## src/rtl/cpu_pkg.sv

```systemverilog
// cpu_pkg -- definitions shared by the control sequencer and the datapath.
//
// Contents:
//   OPW, ALU_OPW    opcode and ALU-select widths
//   OP_*            opcode values (IR[31:27])
//   ALU_*           ALU operation codes
//   state_t         sequencer states RESET, T0..T7, HALT
//   iclass_t        decoded instruction class
//   *_IDX           bit positions inside the Gsel/Rctl/PCctl/MEMctl/Zctl vectors
//   ctrl_t          bundle of every registered control output
package cpu_pkg;

  localparam int OPW     = 5;
  localparam int ALU_OPW = 4;

  localparam logic [OPW-1:0] OP_LD   = 5'b00000;
  localparam logic [OPW-1:0] OP_LDI  = 5'b00001;
  localparam logic [OPW-1:0] OP_ST   = 5'b00010;
  localparam logic [OPW-1:0] OP_ADD  = 5'b00011;
  localparam logic [OPW-1:0] OP_SUB  = 5'b00100;
  localparam logic [OPW-1:0] OP_AND  = 5'b00101;
  localparam logic [OPW-1:0] OP_OR   = 5'b00110;
  localparam logic [OPW-1:0] OP_ADDI = 5'b01100;
  localparam logic [OPW-1:0] OP_ANDI = 5'b01101;
  localparam logic [OPW-1:0] OP_ORI  = 5'b01110;
  localparam logic [OPW-1:0] OP_NOP  = 5'b11010;
  localparam logic [OPW-1:0] OP_HALT = 5'b11011;

  localparam logic [ALU_OPW-1:0] ALU_ADD = 4'd0;
  localparam logic [ALU_OPW-1:0] ALU_SUB = 4'd1;
  localparam logic [ALU_OPW-1:0] ALU_AND = 4'd2;
  localparam logic [ALU_OPW-1:0] ALU_OR  = 4'd3;

  typedef enum logic [3:0] {
    S_RESET, S_T0, S_T1, S_T2, S_T3, S_T4, S_T5, S_T6, S_T7, S_HALT
  } state_t;

  typedef enum logic [2:0] {
    CLS_ALU_R, CLS_ALU_I, CLS_LDI, CLS_LD, CLS_ST, CLS_NOP, CLS_HALT, CLS_BAD
  } iclass_t;

  // Gsel = {Gra,Grb,Grc}
  localparam int GRA_IDX = 2;
  localparam int GRB_IDX = 1;
  localparam int GRC_IDX = 0;
  // Rctl = {Rin,Rout,BAout}
  localparam int RIN_IDX   = 2;
  localparam int ROUT_IDX  = 1;
  localparam int BAOUT_IDX = 0;
  // PCctl = {PCout,PCin,IncPC}
  localparam int PCOUT_IDX = 2;
  localparam int PCIN_IDX  = 1;
  localparam int INCPC_IDX = 0;
  // MEMctl = {MARin,MDRin,MDRout,Read,Write}
  localparam int MARIN_IDX  = 4;
  localparam int MDRIN_IDX  = 3;
  localparam int MDROUT_IDX = 2;
  localparam int READ_IDX   = 1;
  localparam int WRITE_IDX  = 0;
  // Zctl = {Yin,Zin,Zlowout}
  localparam int YIN_IDX   = 2;
  localparam int ZIN_IDX   = 1;
  localparam int ZLOW_IDX  = 0;

  typedef struct packed {
    logic               run;
    logic [2:0]         gsel;
    logic [2:0]         rctl;
    logic               cout;
    logic [2:0]         pcctl;
    logic [4:0]         memctl;
    logic [2:0]         zctl;
    logic               irin;
    logic [ALU_OPW-1:0] alu_op;
  } ctrl_t;

endpackage

```

## src/rtl/control_sequencer_if.sv

```systemverilog
// control_sequencer_if -- instruction/handshake inputs and control strobes
// between the control sequencer and the datapath.
//
//   IR, Mem_ready, Stop        datapath -> sequencer
//   Run, Gsel, Rctl, Cout,
//   PCctl, MEMctl, Zctl, IRin,
//   ALU_op, Illegal            sequencer -> datapath
//
// Modports: master = sequencer side, slave = datapath side.
interface control_sequencer_if;
  import cpu_pkg::*;

  logic [31:0]        IR;
  logic               Mem_ready;
  logic               Stop;
  logic               Run;
  logic [2:0]         Gsel;
  logic [2:0]         Rctl;
  logic               Cout;
  logic [2:0]         PCctl;
  logic [4:0]         MEMctl;
  logic [2:0]         Zctl;
  logic               IRin;
  logic [ALU_OPW-1:0] ALU_op;
  logic               Illegal;

  modport master (
    input  IR, Mem_ready, Stop,
    output Run, Gsel, Rctl, Cout, PCctl, MEMctl, Zctl, IRin, ALU_op, Illegal
  );

  modport slave (
    output IR, Mem_ready, Stop,
    input  Run, Gsel, Rctl, Cout, PCctl, MEMctl, Zctl, IRin, ALU_op, Illegal
  );

endinterface

```

## src/rtl/control_sequencer_op_decode.sv

```systemverilog
// op_decode -- combinational opcode classifier.
//
//   opcode  in   IR[31:27]
//   iclass  out  instruction class (register ALU, immediate ALU, ldi, ld,
//                st, nop, halt, or BAD for anything undefined)
//   alu_op  out  ALU operation for ALU-class instructions, ADD otherwise
module op_decode
  import cpu_pkg::*;
(
  input  logic [OPW-1:0]     opcode,
  output iclass_t            iclass,
  output logic [ALU_OPW-1:0] alu_op
);

  // Undefined opcodes fall through to BAD so the sequencer can halt on them.
  always_comb begin
    iclass = CLS_BAD;
    alu_op = ALU_ADD;
    case (opcode)
      OP_LD:   iclass = CLS_LD;
      OP_LDI:  iclass = CLS_LDI;
      OP_ST:   iclass = CLS_ST;
      OP_ADD:  iclass = CLS_ALU_R;
      OP_SUB:  begin iclass = CLS_ALU_R; alu_op = ALU_SUB; end
      OP_AND:  begin iclass = CLS_ALU_R; alu_op = ALU_AND; end
      OP_OR:   begin iclass = CLS_ALU_R; alu_op = ALU_OR;  end
      OP_ADDI: iclass = CLS_ALU_I;
      OP_ANDI: begin iclass = CLS_ALU_I; alu_op = ALU_AND; end
      OP_ORI:  begin iclass = CLS_ALU_I; alu_op = ALU_OR;  end
      OP_NOP:  iclass = CLS_NOP;
      OP_HALT: iclass = CLS_HALT;
      default: iclass = CLS_BAD;
    endcase
  end

endmodule

```

## src/rtl/control_sequencer.sv

```systemverilog
// control_sequencer -- multi-cycle Moore control unit for the RISC datapath.
//
//   clock    in   rising-edge clock
//   reset_n  in   asynchronous active-low reset; clears state and every strobe
//   bus      master modport of control_sequencer_if (IR, Mem_ready, Stop in;
//            all G/R, PC, MEM, Y/Z, IR-load and ALU strobes, Run, Illegal out)
//
// Outputs are registered: each edge loads the control word belonging to the
// state being entered, so strobes are glitch-free and drop as soon as reset
// is asserted.
module control_sequencer
  import cpu_pkg::*;
(
  input  logic                 clock,
  input  logic                 reset_n,
  control_sequencer_if.master  bus
);

  state_t             state, next_state;
  iclass_t            dec_class, cls_q, cls_use;
  logic [ALU_OPW-1:0] dec_alu, alu_q, alu_use;
  ctrl_t              ctrl_q, ctrl_next;
  logic               illegal_q;

  op_decode u_op_decode (
    .opcode (bus.IR[31:27]),
    .iclass (dec_class),
    .alu_op (dec_alu)
  );

  // Control word for a given state. 'fresh' is low while T1 is being
  // re-entered during a fetch wait so PCin is pulsed only once.
  function automatic ctrl_t ctrl_for(input state_t s, input iclass_t c,
                                     input logic [ALU_OPW-1:0] alu,
                                     input logic fresh);
    ctrl_t o;
    o     = '0;
    o.run = (s != S_RESET) && (s != S_HALT);
    case (s)
      S_T0: begin
        o.pcctl[PCOUT_IDX]  = 1'b1;
        o.pcctl[INCPC_IDX]  = 1'b1;
        o.memctl[MARIN_IDX] = 1'b1;
        o.zctl[ZIN_IDX]     = 1'b1;
        o.alu_op            = ALU_ADD;
      end
      S_T1: begin
        o.zctl[ZLOW_IDX]    = 1'b1;
        o.pcctl[PCIN_IDX]   = fresh;
        o.memctl[READ_IDX]  = 1'b1;
        o.memctl[MDRIN_IDX] = 1'b1;
      end
      S_T2: begin
        o.memctl[MDROUT_IDX] = 1'b1;
        o.irin               = 1'b1;
      end
      S_T3: begin
        if (c inside {CLS_ALU_R, CLS_ALU_I, CLS_LDI, CLS_LD, CLS_ST}) begin
          o.gsel[GRB_IDX] = 1'b1;
          o.zctl[YIN_IDX] = 1'b1;
          if (c inside {CLS_ALU_R, CLS_ALU_I}) o.rctl[ROUT_IDX]  = 1'b1;
          else                                 o.rctl[BAOUT_IDX] = 1'b1;
        end
      end
      S_T4: begin
        case (c)
          CLS_ALU_R: begin
            o.gsel[GRC_IDX]  = 1'b1;
            o.rctl[ROUT_IDX] = 1'b1;
            o.alu_op         = alu;
            o.zctl[ZIN_IDX]  = 1'b1;
          end
          CLS_ALU_I: begin
            o.cout          = 1'b1;
            o.alu_op        = alu;
            o.zctl[ZIN_IDX] = 1'b1;
          end
          CLS_LDI, CLS_LD, CLS_ST: begin
            o.cout          = 1'b1;
            o.alu_op        = ALU_ADD;
            o.zctl[ZIN_IDX] = 1'b1;
          end
          default: ;
        endcase
      end
      S_T5: begin
        o.zctl[ZLOW_IDX] = 1'b1;
        if (c inside {CLS_LD, CLS_ST}) begin
          o.memctl[MARIN_IDX] = 1'b1;
        end else begin
          o.gsel[GRA_IDX] = 1'b1;
          o.rctl[RIN_IDX] = 1'b1;
        end
      end
      S_T6: begin
        o.memctl[MDRIN_IDX] = 1'b1;
        if (c == CLS_ST) begin
          // Store data comes from Ra over the bus, not from memory.
          o.gsel[GRA_IDX]  = 1'b1;
          o.rctl[ROUT_IDX] = 1'b1;
        end else begin
          o.memctl[READ_IDX] = 1'b1;
        end
      end
      S_T7: begin
        if (c == CLS_ST) begin
          o.memctl[WRITE_IDX] = 1'b1;
        end else begin
          o.memctl[MDROUT_IDX] = 1'b1;
          o.gsel[GRA_IDX]      = 1'b1;
          o.rctl[RIN_IDX]      = 1'b1;
        end
      end
      default: ;
    endcase
    return o;
  endfunction

  // Leaving T2 the class comes straight from the decoder, since that is the
  // edge at which it gets latched; afterwards the latched copy is used.
  always_comb begin
    cls_use = (state == S_T2) ? dec_class : cls_q;
    alu_use = (state == S_T2) ? dec_alu   : alu_q;
  end

  // Sequencing rules. Stop is only looked at on the last step of an
  // instruction; memory steps hold until Mem_ready is sampled high.
  always_comb begin
    next_state = state;
    case (state)
      S_RESET: next_state = S_T0;
      S_T0:    next_state = S_T1;
      S_T1:    if (bus.Mem_ready) next_state = S_T2;
      S_T2:    next_state = S_T3;
      S_T3: begin
        case (cls_q)
          CLS_NOP:           next_state = bus.Stop ? S_HALT : S_T0;
          CLS_HALT, CLS_BAD: next_state = S_HALT;
          default:           next_state = S_T4;
        endcase
      end
      S_T4:    next_state = S_T5;
      S_T5: begin
        if (cls_q inside {CLS_LD, CLS_ST}) next_state = S_T6;
        else                               next_state = bus.Stop ? S_HALT : S_T0;
      end
      S_T6:    if (cls_q == CLS_ST || bus.Mem_ready) next_state = S_T7;
      S_T7: begin
        if (cls_q == CLS_LD || bus.Mem_ready)
          next_state = bus.Stop ? S_HALT : S_T0;
      end
      S_HALT:  next_state = S_HALT;
      default: next_state = S_RESET;
    endcase
  end

  always_comb ctrl_next = ctrl_for(next_state, cls_use, alu_use, state != S_T1);

  // State register, latched opcode class, registered strobes and the sticky
  // Illegal flag, which rises together with the T3 of an undefined opcode.
  always_ff @(posedge clock or negedge reset_n) begin
    if (!reset_n) begin
      state     <= S_RESET;
      cls_q     <= CLS_NOP;
      alu_q     <= ALU_ADD;
      ctrl_q    <= '0;
      illegal_q <= 1'b0;
    end else begin
      state  <= next_state;
      ctrl_q <= ctrl_next;
      if (state == S_T2) begin
        cls_q <= dec_class;
        alu_q <= dec_alu;
        if (dec_class == CLS_BAD) illegal_q <= 1'b1;
      end
    end
  end

  assign bus.Run     = ctrl_q.run;
  assign bus.Gsel    = ctrl_q.gsel;
  assign bus.Rctl    = ctrl_q.rctl;
  assign bus.Cout    = ctrl_q.cout;
  assign bus.PCctl   = ctrl_q.pcctl;
  assign bus.MEMctl  = ctrl_q.memctl;
  assign bus.Zctl    = ctrl_q.zctl;
  assign bus.IRin    = ctrl_q.irin;
  assign bus.ALU_op  = ctrl_q.alu_op;
  assign bus.Illegal = illegal_q;

endmodule

```

## src/flat_wrapper.sv

```systemverilog
// flat-port wrapper written by rule: the top's interface ports become plain ports
module control_sequencer_flat import cpu_pkg::*;
  (clock, reset_n, bus_IR, bus_Mem_ready, bus_Stop, bus_Run, bus_Gsel, bus_Rctl, bus_Cout, bus_PCctl, bus_MEMctl, bus_Zctl, bus_IRin, bus_ALU_op, bus_Illegal);
  control_sequencer_if bus_i ();
  input  logic clock;
  input  logic reset_n;
  input wire logic [$bits(bus_i.IR)-1:0] bus_IR;
  input wire logic [$bits(bus_i.Mem_ready)-1:0] bus_Mem_ready;
  input wire logic [$bits(bus_i.Stop)-1:0] bus_Stop;
  output wire logic [$bits(bus_i.Run)-1:0] bus_Run;
  output wire logic [$bits(bus_i.Gsel)-1:0] bus_Gsel;
  output wire logic [$bits(bus_i.Rctl)-1:0] bus_Rctl;
  output wire logic [$bits(bus_i.Cout)-1:0] bus_Cout;
  output wire logic [$bits(bus_i.PCctl)-1:0] bus_PCctl;
  output wire logic [$bits(bus_i.MEMctl)-1:0] bus_MEMctl;
  output wire logic [$bits(bus_i.Zctl)-1:0] bus_Zctl;
  output wire logic [$bits(bus_i.IRin)-1:0] bus_IRin;
  output wire logic [$bits(bus_i.ALU_op)-1:0] bus_ALU_op;
  output wire logic [$bits(bus_i.Illegal)-1:0] bus_Illegal;
  assign bus_i.IR = bus_IR;
  assign bus_i.Mem_ready = bus_Mem_ready;
  assign bus_i.Stop = bus_Stop;
  assign bus_Run = bus_i.Run;
  assign bus_Gsel = bus_i.Gsel;
  assign bus_Rctl = bus_i.Rctl;
  assign bus_Cout = bus_i.Cout;
  assign bus_PCctl = bus_i.PCctl;
  assign bus_MEMctl = bus_i.MEMctl;
  assign bus_Zctl = bus_i.Zctl;
  assign bus_IRin = bus_i.IRin;
  assign bus_ALU_op = bus_i.ALU_op;
  assign bus_Illegal = bus_i.Illegal;
  control_sequencer u_core (.clock(clock), .reset_n(reset_n), .bus(bus_i));
endmodule
```

## config.mk

```make
export PLATFORM = ihp-sg13g2
export DESIGN_NAME = control_sequencer_flat
export DESIGN_NICKNAME = d
export VERILOG_FILES = /design/src/rtl/cpu_pkg.sv /design/src/rtl/control_sequencer_if.sv /design/src/rtl/control_sequencer_op_decode.sv /design/src/rtl/control_sequencer.sv /design/src/flat_wrapper.sv
export SDC_FILE = /design/constraint.sdc
export NUM_CORES = 1
export LEC_CHECK = 0
export ABC_AREA = 0
export BUFFER_PORTS_ARGS = -buffer_cell sg13g2_buf_2
export CAP_MARGIN = 5
export CORE_MARGIN = 30
export CORE_UTILIZATION = 40
export CTS_CLUSTER_SIZE = 6
export DETAILED_ROUTE_END_ITERATION = 10
export GPL_TIMING_DRIVEN = 0
export PLACE_DENSITY = 0.66
export SLEW_MARGIN = 20
export SYNTH_ARGS = -nofsm -noshare
export SYNTH_HDL_FRONTEND = slang
export SYNTH_SLANG_ARGS = --single-unit
```

## constraint.sdc

```tcl
create_clock -name clock -period 2.7 [get_ports clock]
set_clock_uncertainty 0.1 [all_clocks]
set_input_delay 0.54 -clock clock [delete_from_list [all_inputs] [get_ports clock]]
set_output_delay 0.54 -clock clock [all_outputs]
set_load 0.1 [all_outputs]
```

==> results of run 1 <==
-- cell type report --
class	instances	area [sq um]	area share
clock buffer	9	130.6	0.03638
clock inverter	6	32.66	0.009095
timing repair buffer	43	368.3	0.1026
multi-input combinational	118	1147	0.3194
sequential	34	1666	0.4639
inverter	13	72.58	0.02021
buffer	9	174.2	0.04851
-- layer usage --
layer | up-vias | GRT usage | share of wire
Metal5 | - | 0 | 0
Metal4 | 0 | 0 | 0.0088
Metal3 | 24 | 0.06085 | 0.45
Metal2 | 608 | 0.09060 | 0.55
Metal1 | 728 | - | -
-- power groups by stage --
stage,clock network [mW],registers (mW),logic [mW]
floorplan,0,1.15,0.385
global placement,0,0.919,0.772
detailed placement,0,0.919,0.785
CTS,0.253,0.912,0.788
global route,0.273,0.920,0.845
finish,0.244,0.912,0.781
-- worst max path at each step --
stage / from / end / slack [ns] / cells after the start
2_1_floorplan: bus_IR[29] / u_core.bus.MEMctl[4] / 1.13 / 8
3_3_place_gp: bus_IR[30] / u_core.bus.Rctl[1] / 0.90 / 8
3_5_place_dp: bus_IR[29] / u_core.bus.Rctl[1] / 0.78 / 9
4_1_cts: u_core.state[3] / u_core.bus.Rctl[1] / 0.88 / 10
5_1_grt: u_core.state[3] / u_core.bus.Rctl[1] / 0.74 / 10
6_report: u_core.state[3] / u_core.bus.Rctl[1] / 0.90 / 10
-- synthesized netlist by cell type, types with 2 or more instances --
master    number  area, sq um
dfrbpq_1      34         1666
buf_4          3        43.55
nand2_1       14        101.6
mux2_1         3        54.43
nor4_1         4        43.55
nor3_1         6        54.43
a21oi_1        9        81.65
nand2b_1      10        90.72
and2_1        10        90.72
buf_8          3        70.76
nand3_1       10        90.72
buf_1          2        14.52
and3_1         3        38.10
a221oi_1       3        43.55
a22oi_1        2        21.70
nand4_1        4        43.55
nor2b_1        5        45.36
inv_1         12        65.32
nand3b_1       2        25.40
o21ai_1       12        108.9
nor2_1        12        87.09
-- critical path, stage by stage (launching register included) --
cell	delay, ns
dfrbpq_1	0.21
buf_16	0.09
buf_1	0.14
nor2_2	0.09
nand3_1	0.19
buf_4	0.14
buf_1	0.14
a21o_2	0.20
nor3_2	0.20
nand2_1	0.11
nand3b_1	0.06
-- flip-flops by register name (all words and copies together), names as in the netlist --
register and count:
u_core.alu_q 4, u_core.bus.ALU_op 4, u_core.bus.Cout 1, u_core.bus.Gsel 3
u_core.bus.IRin 1, u_core.bus.Illegal 1, u_core.bus.MEMctl 5, u_core.bus.PCctl 2
u_core.bus.Rctl 3, u_core.bus.Run 1, u_core.bus.Zctl 2, u_core.cls_q 3
u_core.state 4
-- through the flow --
| stage | std cells | utilization | area (sq um) |
|---|---|---|---|
| after floorplan | 174 | - | 3059 |
| final | 232 | 0.4754 | 3591 |
| after CTS | 232 | 0.4754 | 3591 |
| after detailed placement | 217 | 0.4538 | 3427 |
| after global placement | 205 | 0.4422 | 3340 |
| after global routing | 232 | 0.4754 | 3591 |
-- cells by family (layout without fill, tap and decap cells) --
| kind of cell | after synthesis | after routing | synth area share |
|---|---|---|---|
| simple gates | 86 | 86 | 0.2598 |
| buf+inv | 22 | 80 | 0.08067 |
| compound gates | 28 | 28 | 0.09250 |
| xor+xnor | 1 | 1 | 0.004745 |
| mux | 3 | 3 | 0.01779 |
| flops | 34 | 34 | 0.5445 |
==> reports/summary.txt, run 1 <==
Fillers = 463
Cells on Worst Hold Path = 1
R2R depth = 10
count of input and output buffers = 31
Worst R2R End = u_core.bus.Rctl[1]
RePlAce Congestion = 0.5078
Sequential Power Share = 0.471
clock tree sinks = 34
combinational share of power = 0.403
P&R area growth vs syn = 17.38%
status = finished clean
Worst Hold End = u_core.alu_q[2]
Max VDD drop = 2755 uV
hold_sp = u_core.alu_q[2]
fin crit share = 0.6677
vias in the first global route = 1,430
Peak Freq = 0.5547 GHz
first-pass GRT wire length = 8791 microns
Slew Limit Fails = 0
CTS Hold Bufs = 0
H-tree Lvls = 3
Clock power frac = 0.126
Root Buffer = buf_4
dominant synthesized flop cell = dfrbpq_1
DRT antenna net count = 0
Critical Path Fanout Max = 8
post-synthesis sequential area ratio = 0.5445
final number of hold-violating endpoints = 0
tap cells = 0
syn avg cell area = 17.58 sq um
grt total ovfl = 0
Cell variety after synth = 32
Least-Margin Pin Slew = 0.3076 ns
antenna diode count = 0
Post-CTS Setup Inserts = 0
share of post-route cells with drive strength above 1 = 0.2284
commonest non-fill, non-tap cell in the layout = dfrbpq_1
worst reg2reg startpoint = u_core.state[3]
drt pass-1 iters = 4
core outline area = 7553 sq um
I/O pins = 61
final hold slack = 0.1744 ns
Die ar. = 21,740 sq um
total wire length = 5665 microns
die width = 147.5 microns
site row count = 23
critical path class = flip-flop to flip-flop
largest net degree at the start of global routing = 9
Int Pwr = 1.245 mW
fin nets = 264
Tot Pwr = 1.937 mW
Req. time, crit path = 2.69 ns
clock-pin slew on the worst setup and hold paths = 0.04 ns
Net Sw Frac = 0.3570
All-Layer GR Usage = 0.03704
RSZ-0062 raised after global routing = false
minimum clock period = 1.803 ns
hold crit path type = flip-flop to flip-flop
number of gates resized after cts = 0
setup tns final = 0 ns
Worst slew margin = 0.8773
PnR worst setup slack = 0.8973 ns
sum of routed wire segments on Metal2 = 3088 microns
Critical Path Sink Type = flip-flop
CTS Buf Count = 9
via/cell ratio = 5.862
Mapped Nets = 210
Startpoint Class = flip-flop
Clk Latency, worst-skew pair = 0.22 ns
Clock Tree Buf Depth = 2
post-synthesis cell count = 174
starting density of the core = 0.4050
Final setup violation count = 0
routed vias = 1,360
DRT iter0 DRCs = 106
FF-to-FF setup slack = 0.90 ns
DR WL/cell = 24.42 microns
WL Metal4 = 50 microns
Final HPWL DP = 4385 microns
CTS tree = done
NetSw = 0.6914 mW
synthesized area = 3059 sq um
Seq cells post-synth = 34
pins over their fanout limit = 0
max_cap viols = 0
DRC viols = 0
Die Height = 147.5 microns
Yosys warning count = 1
Leakage = 264.0 nW
most frequent cells in the layout = 34 x dfrbpq_1, 31 x buf_2, 18 x inv_1
pre-CTS setup slack = 0.7768 ns
Power Density = 539.4 nW/um^2
Metal3 WL = 2526 microns
initial antenna violation count = 0
Worst EP arrival = 1.80 ns
Note: power is estimated with default switching activity, not from simulation.
==> run 2, diff against run 1 <==
==> constraint.sdc (replaced) <==
create_clock -name clock -period 1.7 [get_ports clock]
set_clock_uncertainty 0.1 [all_clocks]
set_input_delay 0.34 -clock clock [delete_from_list [all_inputs] [get_ports clock]]
set_output_delay 0.34 -clock clock [all_outputs]
set_load 0.1 [all_outputs]
==> reports/summary.txt, run 2 (synthesis gave the netlist of run 1 again) <==
setup tns final = 0 ns (unchanged)
max_cap viols = 0 (unchanged)
most frequent cells in the layout = 34 x buf_2, 33 x dfrbpq_1, 17 x inv_1 (was 34 x dfrbpq_1, 31 x buf_2, 18 x inv_1)
critical path class = flip-flop to flip-flop (unchanged)
vias in the first global route = 1,449 (was 1,430)
Leakage = 260.7 nW (was 264.0 nW)
fin nets = 270 (was 264)
Placed Cells incl. Taps = 217 (unchanged)
P&R area growth vs syn = 19.81% (was 17.38%)
CP peak stage delay = 0.20 ns (was 0.21 ns)
commonest non-fill, non-tap cell in the layout = buf_2 (was dfrbpq_1)
site row count = 23 (unchanged)
DRT antenna net count = 0 (unchanged)
DRT iter0 DRCs = 79 (was 106)
Cells on Worst Hold Path = 1 (unchanged)
FF-to-FF setup slack = 0.12 ns (was 0.90 ns)
clock tree sinks = 34 (unchanged)
grt total ovfl = 0 (unchanged)
CTS tree = done (unchanged)
fin crit share = 0.9287 (was 0.6677)
count of input and output buffers = 31 (unchanged)
cell family with most CP delay = buffers and inverters (was simple AND/OR/NAND/NOR gates)
Req. time, crit path = 1.70 ns (was 2.69 ns)
H-tree Lvls = 3 (unchanged)
crit path cell chain = buf_16, buf_2, nor2_2, nand3_1, buf_4, buf_4, a21o_2, nor3_2, buf_2, o21ai_1 (was buf_16, buf_1, nor2_2, nand3_1, buf_4, buf_1, a21o_2, nor3_2, nand2_1, nand3b_1)
largest net degree at the start of global routing = 9 (unchanged)
via/cell ratio = 5.786 (was 5.862)
share of post-route cells with drive strength above 1 = 0.2563 (was 0.2284)
CTS Hold Bufs = 0 (unchanged)
CP max stage cell = dfrbpq_2 (was dfrbpq_1)
Final HPWL DP = 4385 microns (unchanged)
CTS Buf Count = 9 (unchanged)
All-Layer GR Usage = 0.03722 (was 0.03704)
Peak Freq = 0.6334 GHz (was 0.5547 GHz)
Clk Latency, worst-skew pair = 0.22 ns (about the same)
R2R depth = 10 (unchanged)
Max VDD drop = 5397 uV (was 2755 uV)
RePlAce Congestion = 0.5078 (unchanged)
die width = 147.5 microns (unchanged)
Final setup violation count = 0 (unchanged)
WL Metal4 = 72 microns (was 50 microns)
pins over their fanout limit = 0 (unchanged)
total wire length = 5691 microns (was 5665 microns)
Worst R2R End = u_core.bus.MEMctl[2] (was u_core.bus.Rctl[1])
DRC viols = 0 (unchanged)
sum of routed wire segments on Metal2 = 3042 microns (was 3088 microns)
worst path bufs/invs = 5 (was 4)
worst reg2reg startpoint = u_core.state[3] (unchanged)
Critical Path Fanout Max = 8 (unchanged)
Die ar. = 21,740 sq um (unchanged)
Slew Limit Fails = 0 (unchanged)
Worst Hold End = u_core.alu_q[2] (unchanged)
clock-pin slew on the worst setup and hold paths = 0.04 ns (about the same)
antenna diode count = 0 (unchanged)
Die Height = 147.5 microns (unchanged)
Fillers = 457 (was 463)
minimum clock period = 1.579 ns (was 1.803 ns)
Root Buffer = buf_4 (unchanged)
final cell count without fillers = 238 (was 232)
hold crit path type = flip-flop to flip-flop (unchanged)
RSZ-0062 raised after global routing = false (unchanged)
initial antenna violation count = 0 (unchanged)
Least-Margin Pin Slew = 0.3087 ns (was 0.3076 ns)
routed vias = 1,377 (was 1,360)
max reg flops = 5 (unchanged)
Startpoint Class = flip-flop (unchanged)
Clock Tree Buf Depth = 2 (unchanged)
final number of hold-violating endpoints = 0 (unchanged)
Power Density = 852.9 nW/um^2 (was 539.4 nW/um^2)
starting density of the core = 0.4050 (unchanged)
tap cells = 0 (unchanged)
Critical Path Sink Type = flip-flop (unchanged)
core outline area = 7553 sq um (unchanged)
first-pass GRT wire length = 8856 microns (was 8791 microns)
hold_sp = u_core.alu_q[2] (unchanged)
Worst EP arrival = 1.58 ns (was 1.80 ns)
status = finished clean (unchanged)
Metal3 WL = 2576 microns (was 2526 microns)
drt pass-1 iters = 4 (unchanged)
Worst slew margin = 0.8769 (was 0.8773)
DR WL/cell = 23.91 microns (was 24.42 microns)
I/O pins = 61 (unchanged)
## run 2: cell types whose count changed in the layout (fill, tap and decap cells not counted), sizes merged
cell,change
buf,+6
## run 2: worst reg2reg max path, stage delays in order, from the launching register on
cell and delay, ns:
dfrbpq_2 0.20, buf_16 0.08, buf_2 0.11, nor2_2 0.07, nand3_1 0.15, buf_4 0.12
buf_4 0.09, a21o_2 0.17, nor3_2 0.18, buf_2 0.13, o21ai_1 0.06
## run 2: layer usage
metal / global-route usage / share of wire / up-vias
Metal1: - / - / 742
Metal4: 0 / 0.013 / 0
Metal3: 0.06101 / 0.45 / 22
Metal2: 0.09123 / 0.53 / 613
Metal5: 0 / 0 / -
## run 2: worst max path at each step
stage | slack, ns | to | from | cells past startpoint
2_1_floorplan | 0.33 | u_core.bus.MEMctl[4] | bus_IR[29] | 8
3_3_place_gp | 0.10 | u_core.bus.Rctl[1] | bus_IR[30] | 8
3_5_place_dp | -0.1 | u_core.bus.Rctl[1] | u_core.state[3] | 10
4_1_cts | 0.004 | u_core.bus.MEMctl[2] | u_core.state[3] | 10
5_1_grt | 0.005 | u_core.bus.MEMctl[2] | u_core.state[3] | 10
6_report | 0.12 | u_core.bus.MEMctl[2] | u_core.state[3] | 10
## run 2: per-stage QoR
| step | cell area [sq um] | hold slack [ns] | util | total power, mW | setup WS (ns) |
|---|---|---|---|---|---|
| global placement | 3340 | 0.1625 | 0.4422 | 2.685 | 0.1035 |
| floorplan | 3059 | 0.1524 | - | 2.436 | 0.3317 |
| detailed placement | 3427 | 0.1623 | 0.4538 | 2.707 | -0.09814 |
| finish | 3665 | 0.1741 | 0.4852 | 3.126 | 0.1212 |
| CTS | 3614 | 0.1753 | 0.4785 | 3.121 | 0.004332 |
| global route | 3665 | 0.1771 | 0.4852 | 3.290 | 0.005028 |
## run 2: timing repair
item,4_1_cts,5_1_grt
setup buffers,3,3
gates resized for setup,0,8
pin swaps,2,4
gates cloned,0,0
setup endpoints to repair,5,11
## run 2: final cells by class
| type | instances | area (sq um) | area share |
|---|---|---|---|
| Sequential cell | 34 | 1667 | 0.4549 |
| Multi-Input combinational cell | 118 | 1161 | 0.3168 |
| Timing Repair Buffer | 49 | 424.6 | 0.1158 |
| Buffer | 9 | 174.2 | 0.04752 |
| Clock buffer | 9 | 130.6 | 0.03564 |
| Inverter | 13 | 74.39 | 0.02030 |
| Clock inverter | 6 | 32.66 | 0.008911 |
## run 2: where the power goes
group          switching (mW)  internal (mW)
Clock                   0.184          0.204
Sequential             0.0616           1.39
Combinational           0.867          0.421
Total                    1.11           2.01
==> run 3, diff against run 2 <==
--- a/config.mk
+++ b/config.mk
@@ -9,11 +9,11 @@
 export BUFFER_PORTS_ARGS = -buffer_cell sg13g2_buf_2
 export CAP_MARGIN = 5
 export CORE_MARGIN = 30
-export CORE_UTILIZATION = 40
+export CORE_UTILIZATION = 51
 export CTS_CLUSTER_SIZE = 6
 export DETAILED_ROUTE_END_ITERATION = 10
 export GPL_TIMING_DRIVEN = 0
-export PLACE_DENSITY = 0.66
+export PLACE_DENSITY = 0.81
 export SLEW_MARGIN = 20
 export SYNTH_ARGS = -nofsm -noshare
 export SYNTH_HDL_FRONTEND = slang
==> reports/summary.txt, run 3 (synthesis gave the netlist of run 1 again) <==
crit path cell chain = buf_16, buf_2, nor2_2, nand3_1, buf_4, buf_2, a21o_2, nor3_2, buf_1, o21ai_1 (was buf_16, buf_2, nor2_2, nand3_1, buf_4, buf_4, a21o_2, nor3_2, buf_2, o21ai_1)
CTS Hold Bufs = 0 (unchanged)
drt pass-1 iters = 4 (unchanged)
hold crit path type = flip-flop to flip-flop (unchanged)
via/cell ratio = 5.850 (was 5.786)
Die ar. = 18,890 sq um (was 21,740 sq um)
DRT iter0 DRCs = 99 (was 79)
Final setup violation count = 0 (unchanged)
max_cap viols = 0 (unchanged)
DRC viols = 0 (unchanged)
clock-pin slew on the worst setup and hold paths = 0.04 ns (about the same)
starting density of the core = 0.5269 (was 0.4050)
CTS Buf Count = 9 (unchanged)
CP peak stage delay = 0.20 ns (about the same)
DR WL/cell = 23.40 microns (was 23.91 microns)
CTS tree = done (unchanged)
final hold slack = 0.1744 ns (was 0.1741 ns)
Startpoint Class = flip-flop (unchanged)
fin nets = 272 (was 270)
max reg flops = 5 (unchanged)
count of input and output buffers = 31 (unchanged)
share of post-route cells with drive strength above 1 = 0.2333 (was 0.2563)
setup tns final = 0 ns (unchanged)
total wire length = 5616 microns (was 5691 microns)
worst path bufs/invs = 5 (unchanged)
Power Density = 856.5 nW/um^2 (was 852.9 nW/um^2)
DP Area = 3427 sq um (unchanged)
I/O pins = 61 (unchanged)
Worst EP arrival = 1.65 ns (was 1.58 ns)
tap cells = 0 (unchanged)
Req. time, crit path = 1.71 ns (was 1.70 ns)
initial antenna violation count = 0 (unchanged)
Die Height = 137.5 microns (was 147.5 microns)
Root Buffer = buf_4 (unchanged)
CP max stage cell = dfrbpq_1 (was dfrbpq_2)
pre-CTS setup slack = -0.05205 ns (was -0.09814 ns)
clock tree sinks = 34 (unchanged)
minimum clock period = 1.642 ns (was 1.579 ns)
vias in the first global route = 1,340 (was 1,449)
largest net degree at the start of global routing = 9 (unchanged)
status = finished clean (unchanged)
Leakage = 154.8 nW (was 260.7 nW)
Core Util, Final = 0.6309 (was 0.4852)
cell family with most CP delay = buffers and inverters (unchanged)
final number of hold-violating endpoints = 0 (unchanged)
Critical Path Fanout Max = 8 (unchanged)
Slew Limit Fails = 0 (unchanged)
RePlAce Congestion = 0.5223 (was 0.5078)
Worst slew margin = 0.8786 (was 0.8769)
cell mode on critical path = buf_2
fin crit share = 0.9662 (was 0.9287)
DRT antenna net count = 0 (unchanged)
antenna diode count = 0 (unchanged)
core outline area = 5806 sq um (was 7553 sq um)
PnR worst setup slack = 0.05751 ns (was 0.1212 ns)
site row count = 20 (was 23)
Max VDD drop = 7108 uV (was 5397 uV)
routed vias = 1,404 (was 1,377)
Peak Freq = 0.6088 GHz (was 0.6334 GHz)
most frequent cells in the layout = 34 x dfrbpq_1, 33 x buf_2, 20 x buf_1 (was 34 x buf_2, 33 x dfrbpq_1, 17 x inv_1)
Clock Tree Buf Depth = 2 (unchanged)
Least-Margin Pin Slew = 0.3043 ns (was 0.3087 ns)
commonest non-fill, non-tap cell in the layout = dfrbpq_1 (was buf_2)
die width = 137.5 microns (was 147.5 microns)
Tot Pwr = 3.138 mW (was 3.126 mW)
Final HPWL DP = 4345 microns (was 4385 microns)
P&R area growth vs syn = 19.75% (was 19.81%)
All-Layer GR Usage = 0.04089 (was 0.03722)
Critical Path Sink Type = flip-flop (unchanged)
Placed Cells incl. Taps = 217 (unchanged)
Clk Latency, worst-skew pair = 0.22 ns (about the same)
H-tree Lvls = 3 (unchanged)
grt total ovfl = 0 (unchanged)
first-pass GRT wire length = 8632 microns (was 8856 microns)
final cell count without fillers = 240 (was 238)
pins over their fanout limit = 0 (unchanged)
fin area = 3663 sq um (was 3665 sq um)
critical path class = flip-flop to flip-flop (unchanged)
==> run 3: changes by cell type in the layout (fill, tap and decap cells not counted), sizes merged <==
cell  before  now
buf       67   69
==> run 3: area by class of cell <==
cell class	count	area (sq um)
buffer	9	174.2
clock buffer	9	130.6
clock inverter	6	32.66
fill	305	2143
inverter	13	72.58
multi-input combinational	118	1158
sequential	34	1666
timing repair buffer	51	430.0
==> run 3: final timing paths <==
kind                                  from                   end  slack (ns)  cells past startpoint
min                        u_core.alu_q[2]       u_core.alu_q[2]        0.17                      1
max in group asynchronous          reset_n       u_core.alu_q[0]        0.90                      3
min reg2reg                u_core.alu_q[2]       u_core.alu_q[2]        0.17                      1
max                        u_core.state[3]  u_core.bus.MEMctl[2]        0.06                     10
max reg2reg                u_core.state[3]  u_core.bus.MEMctl[2]        0.06                     10
min in group asynchronous          reset_n    u_core.bus.Rctl[0]        0.32                      2
==> run 3: worst reg2reg max path: cells and delay by family, from the launching register on <==
kind	cells	stage delay, ns
AO/OA/AOI/OAI	2	0.24
buffers and inverters	5	0.59
flip-flops	1	0.20
AND/OR/NAND/NOR	3	0.40
==> run 3: what timing repair did <==
action                                  CTS  global route
pin swaps                                 2             3
resized for setup                         0             3
setup buffers                             1             7
endpoints found under the setup margin    4             5
==> run 3: per-layer routing <==
layer,wire [microns],up-vias,track usage
Metal5,0,-,0
Metal3,2415,39,0.06513
Metal1,-,752,-
Metal2,2979,613,0.1026
Metal4,220,0,0
==> run 3: where the power goes <==
group | total (mW) | switching (mW) | internal, mW
registers | 1.45 | 0.0641 | 1.39
logic | 1.29 | 0.875 | 0.418
clock network | 0.394 | 0.190 | 0.204
